[config.mk]
export PLATFORM = ihp-sg13g2
export DESIGN_NAME = seq_multiplier
export DESIGN_NICKNAME = d
export VERILOG_FILES = /design/src/rtl/seq_multiplier.sv
export SDC_FILE = /design/constraint.sdc
export NUM_CORES = 1
export LEC_CHECK = 0
export BUFFER_PORTS_ARGS = -buffer_cell sg13g2_buf_2
export CAP_MARGIN = 0
export CELL_PAD_IN_SITES_DETAIL_PLACEMENT = 1
export CELL_PAD_IN_SITES_GLOBAL_PLACEMENT = 1
export CORE_MARGIN = 25
export CORE_UTILIZATION = 48
export CTS_CLUSTER_DIAMETER = 60
export DETAILED_ROUTE_END_ITERATION = 10
export PLACE_DENSITY = 0.88
export REMOVE_ABC_BUFFERS = 1
export SLEW_MARGIN = 20
export SYNTH_ARGS = -nofsm -noshare
export SYNTH_HDL_FRONTEND = slang
export SYNTH_SLANG_ARGS = --single-unit
[constraint.sdc]
create_clock -name clk -period 2.8 [get_ports clk]
set_clock_uncertainty 0.15 [all_clocks]
set_input_delay 0.14 -clock clk [delete_from_list [all_inputs] [get_ports clk]]
set_output_delay 0.14 -clock clk [all_outputs]
set_load 0.005 [all_outputs]
[src/rtl/seq_multiplier.sv]
// seq_multiplier
//   Iterative shift-and-add multiplier. One partial product of the
//   multiplicand, gated by one multiplier bit, is accumulated per clock, so a
//   full 2N-bit product is ready N clocks after the operands are accepted.
//   Supports unsigned and two's-complement operands.
//
// Ports
//   clk           clock, all state changes on the rising edge
//   rst           asynchronous active-high reset
//   in_valid      operands and mode are presented
//   in_ready      block can accept operands (IDLE)
//   multiplicand  operand A, N bits
//   multiplier    operand B, N bits
//   signed_mode   1 = two's-complement, 0 = unsigned
//   out_valid     product valid and held (DONE)
//   out_ready     consumer accepts the product
//   product       2N-bit result A*B, held until the next result
//   busy          high while iterating (RUN)
module seq_multiplier #(
   parameter int N = 5
) (
   input  logic           clk,
   input  logic           rst,
   input  logic           in_valid,
   output logic           in_ready,
   input  logic [N-1:0]   multiplicand,
   input  logic [N-1:0]   multiplier,
   input  logic           signed_mode,
   output logic           out_valid,
   input  logic           out_ready,
   output logic [2*N-1:0] product,
   output logic           busy
);

   localparam int CNT_W = $clog2(N) + 1;

   typedef enum logic [1:0] {
      IDLE = 2'd0,
      RUN  = 2'd1,
      DONE = 2'd2
   } state_t;

   state_t state, state_next;

   logic [2*N-1:0] a_ext;     // multiplicand extended to product width
   logic [N-1:0]   b_reg;     // captured multiplier
   logic           smode;     // captured signed_mode
   logic [2*N-1:0] acc;
   logic [CNT_W-1:0] cnt;

   logic [N-1:0]   b_shift;
   logic [2*N-1:0] pp;
   logic [2*N-1:0] acc_sum;
   logic           last_step;

   // Partial product for the current step. Shifting the multiplier down and
   // taking bit 0 avoids indexing with the wider counter.
   always_comb begin
      b_shift   = b_reg >> cnt;
      pp        = b_shift[0] ? (a_ext << cnt) : '0;
      last_step = (cnt == CNT_W'(N - 1));
      // In signed mode the multiplier MSB carries weight -2^(N-1), so its
      // partial product is subtracted instead of added.
      if (last_step && smode)
         acc_sum = acc - pp;
      else
         acc_sum = acc + pp;
   end

   // State register
   always_ff @(posedge clk or posedge rst) begin
      if (rst)
         state <= IDLE;
      else
         state <= state_next;
   end

   // Next-state logic
   always_comb begin
      state_next = state;
      case (state)
         IDLE:    if (in_valid)  state_next = RUN;
         RUN:     if (last_step) state_next = DONE;
         DONE:    if (out_ready) state_next = IDLE;
         default:                state_next = IDLE;
      endcase
   end

   // Output decode
   always_comb begin
      in_ready  = 1'b0;
      busy      = 1'b0;
      out_valid = 1'b0;
      case (state)
         IDLE:    in_ready  = 1'b1;
         RUN:     busy      = 1'b1;
         DONE:    out_valid = 1'b1;
         default: in_ready  = 1'b0;
      endcase
   end

   // Datapath: operand capture, accumulation, result register
   always_ff @(posedge clk or posedge rst) begin
      if (rst) begin
         a_ext   <= '0;
         b_reg   <= '0;
         smode   <= 1'b0;
         acc     <= '0;
         cnt     <= '0;
         product <= '0;
      end else begin
         case (state)
            IDLE: begin
               if (in_valid) begin
                  if (signed_mode)
                     a_ext <= {{N{multiplicand[N-1]}}, multiplicand};
                  else
                     a_ext <= {{N{1'b0}}, multiplicand};
                  b_reg <= multiplier;
                  smode <= signed_mode;
                  acc   <= '0;
                  cnt   <= '0;
               end
            end
            RUN: begin
               acc <= acc_sum;
               cnt <= cnt + 1'b1;
               if (last_step)
                  product <= acc_sum;
            end
            default: begin
               // DONE: everything held; product stays until the next result
            end
         endcase
      end
   end

endmodule

-- Word-level counts from Yosys, hierarchy flattened
Index checks and enable logic that the tools add are counted.
- $add $sub $neg: 3
- equal/unequal tests: 6
- shifts and indexed selects: 2
- multiplexer cells: 14
- reductions and logical operators: 7
- operator list (operator ; count):
    $mux W10 ; 4
    $pmux W10 S2 ; 1
    $add A10 B10 Y10 ; 1
    $shl A10 B4 Y10 ; 1
    $sub A10 B10 Y10 ; 1
    $pmux W4 S2 ; 1
    $mux W2 ; 3
    $ne A2 B2 Y1 const B ; 3
    $pmux W2 S3 ; 1
    $reduce_and A2 Y1 ; 3
    $shr A5 B4 Y1 ; 1
    $add A4 B1 Y4 const B ; 1
    $eq A4 B3 Y1 const B ; 1
    $mux W4 ; 1
    $mux W1 ; 3
    $reduce_and A3 Y1 ; 1
    $eq A2 B1 Y1 const B ; 1
    $eq A2 B2 Y1 const B ; 1
    $logic_not A2 Y1 ; 1
    $reduce_bool A2 Y1 ; 1
    $logic_and A1 B1 Y1 ; 1
- register bits: 42
- bits of input ports: 15
- word-level logic and storage cells: 39

-- Longest topological paths before layout
- word-level depth: 5
- mapped depth: 13
- mapped depth without buffers: 11

-- Least setup slack after synthesis
OpenSTA, ideal clock, no wires.
- path type: flip-flop to flip-flop
- start: register cnt[2]
- end: register product[9]
- setup time: 0.119 ns
- arrival: 1.870 ns
- slack: 0.661 ns
- cell stages (with the launch flop): 13
- clock period less this slack: 2.139 ns
- cells stage by stage: dfrbpq_1 buf_8 or3_1 nand4_1 a221oi_1 nor2b_1 a221oi_1 a21oi_2 o21ai_1 nand4_1 a21o_1 or4_1 nand3_1
- word-level cells in the longest chain between the ends: 4
- elaborated cells on any way between the ends: 9
- those cells by class: add/sub (2); eq/ne (1); shift (2); mux (2); reduce/logical (2)
- RTL lines (element ; RTL line ; RTL):
    start: declaration ; 49 ; logic [CNT_W-1:0] cnt;
    start signal: assignment ; 127 ; cnt <= cnt + 1'b1;
    $shl A10 B4 Y10 / $shr A5 B4 Y1 (equally long branches) ; 60, 59 ;
    $mux W10 ; 60 ; pp = b_shift[0] ? (a_ext << cnt) : '0;
    $add A10 B10 Y10 / $sub A10 B10 Y10 (equally long branches) ; 67, 65 ;
    $mux W10 ; 64 ; if (last_step && smode)
    end signal: assignment ; 129 ; product <= acc_sum;
    end: declaration ; 31 ; output logic [2*N-1:0] product,
Several ways; a longest one is shown, not always the timed one.
A chain may end at the register's enable or synchronous reset.

-- Final worst setup path
- start: register cnt[1]
- end: register product[9]
Same word-level chain as after synthesis.

==> results.cfg <==
[finish]
reg.largest.list = acc x10, product x10, a_ext x6
drive_above_1_share = 0.135
diodes = 0
nFillCells = 678
syn2layout_area_growth_pct = 10.6
multi_input_area_um2 = 2740
nNetsFinal = 394
final_common_cell = dfrbpq_1
final_cell_mix = 37 x dfrbpq_1, 33 x o21ai_1, 31 x nand2_1, 29 x buf_2, 27 x mux2_1
seqCellArea_um2 = 1860

[floorplanning]
die_w_um = 152
rows = 26
n_tap_cell = 0
core_um2 = 9950
dieArea_um2 = 23100
die_y_um = 152
num_io_pins = 28
start_util = 0.502

[synth]
syn_area_per_cell_um2 = 15.8
ys_warn_count = 1
synth_area_leaders = dfrbpq_1 37%, mux2_1 9.8%, o21ai_1 6.0%, xnor2_1 4.6%, nand2_1 4.5%
synth_cell_types = 36
ys_seq_area_frac = 0.372
ys_ff_latch = 38
synth_ff_type = dfrbpq_1
synth_top_area_frac = 0.372
syn-cell-area_um2 = 5000
synth_cells = 317
synth.largest_area_cell = dfrbpq_1

[critical_path]
endpoint_kind = flop
crit_arrival_ns = 2.56
rrSetupSlack_ns = 0.19
cpLargestDelayFamily = simple AND/OR/NAND/NOR gates
path_class = flop to flop
crit_buf_inv = 2
crit_slowest_cell = and4_1
worstRegToRegCells = 13
cp_max_fo = 8
worstPathCellList = buf_2, buf_2, nor2_1, and4_1, nor2_1, nor3_1, nand3b_1, or2_1, a21o_1, nand4_1, o21ai_1, or4_1, nand3_1
r2r_end = product[9]
critPathCapture = product[9]
cp-startpoint = cnt[1]
path_depth = 13
slowest_delay_ns = 0.32
timing.rr.start = cnt[1]
start_kind = flop
critPathRequiredTime_ns = 2.75

[detailed_routing]
route.detailed.drc = 0
dr.first_iter.drc_count = 163
firstDrtPassIters = 4
avgRoutedWirePerCell_um = 28.2
viasPerCell = 6.64
vias = 2516
ant_nets = 0
wirelength_um = 10700

[global_routing]
antenna_found_initial = 0
grt_max_degree = 9
grt_pass1_vias = 2623
track_usage = 0.0636
grt-ovfl-total = 0
grt_pass1_wl_um = 17100

[clocking]
cts_made_buffers = 9
clk_pin_slew_ns = 0.05
root_buffer = buf_4
clk_latency_ns = 0.24
cts_tree = done
cts.path.max_buffers = 2
cts.sinks = 38
htree_levels = 3

[sta]
tightestPinTransition_ns = 0.410
timing.fmax_mhz = 383
slew_headroom = 0.836
hold_viol = 0
fin_crit_sh = 0.931
setup_viol = 0
drv_fanout = 0
period_needed_ns = 2.61
setup_ws_ns = 0.192
slew_violations = 0

[hold_path]
hold_path_class = input pin to async pin

[placement]
port_buffers = 27
place_ws_ns = 0.199
dp_hpwl_um = 7980
place.gp.congestion = 0.473

[run_status]
status = finished clean

[job]
max_cap_violations = 0
-- logic make-up (layout without fill, tap and decap cells) --
group                  after synthesis  in the layout  share of synthesized area
AO/OA/AOI/OAI                       83             83                      0.177
AND/OR/NAND/NOR                    110            110                      0.193
XOR/XNOR                            22             22                     0.0639
multiplexers                        30             30                      0.114
flip-flops                          38             38                      0.372
buffers and inverters               34             96                     0.0802
-- through the flow --
step	setup TNS (ns)	util	cells	hold slack, ns	cell area [um2]
after detailed placement	0	0.518	353	0.125	5160
after global routing	-0.0169	0.555	379	0.125	5530
final	0	0.555	379	0.105	5530
after floorplan	0	-	299	0.0951	4710
after global placement	0	0.518	353	0.120	5160
after CTS	0	0.554	377	0.109	5510
-- Yosys cell counts, types with 5 or more instances --
master	count
xnor2_1	16
dfrbpq_1	38
nand4_1	6
inv_1	12
nand3_1	8
nor2b_1	11
buf_8	5
nor2_1	21
nand2b_1	6
a221oi_1	7
mux2_1	27
nand2_1	31
buf_1	9
a21oi_1	13
a21o_1	17
xor2_1	6
or2_1	5
and2_1	5
a22oi_1	11
o21ai_1	33
-- layer usage --
layer | global-route usage | wire length [um] | up-vias
Metal5 | 0 | 0 | -
Metal3 | 0.0989 | 4670 | 62
Metal2 | 0.163 | 5700 | 1187
Metal1 | - | - | 1267
Metal4 | 0 | 305 | 0
-- worst reg2reg max path: cells and delay by family (launching register included) --
| kind | cells | stage delay [ns] |
|---|---|---|
| simple gates | 9 | 1.46 |
| compound gates | 2 | 0.34 |
| buf+inv | 2 | 0.26 |
| flops | 1 | 0.25 |
-- layout make-up --
type | instances | share of cell area
Multi-Input combinational cell | 245 | 0.495
Inverter | 16 | 0.0197
Timing Repair Buffer | 69 | 0.123
Clock buffer | 9 | 0.0236
Clock inverter | 2 | 0.00197
Sequential cell | 38 | 0.337
-- repair_timing --
| action | in CTS | in global routing |
|---|---|---|
| endpoints found under the setup margin | 0 | 2 |
| hold endpoints to repair | 13 | 0 |
| hold buffers | 13 | 0 |
| gates resized for setup | 0 | 1 |
| setup buffers | 0 | 2 |
-- worst min path at each step --
stage                startpoint         end  cells after the start  slack [ns]
global route                rst  product[5]                      2        0.12
detailed placement   product[3]  product[3]                      2        0.13
floorplan           signed_mode    a_ext[8]                      2         0.1
finish                      rst  product[4]                      2        0.10
CTS                         rst  product[4]                      2        0.11
global placement     product[0]  product[0]                      2        0.12
Power is left out: the tool's default activity adds up to more than one toggle a clock period on the data nets, which glitch-free logic cannot reach.
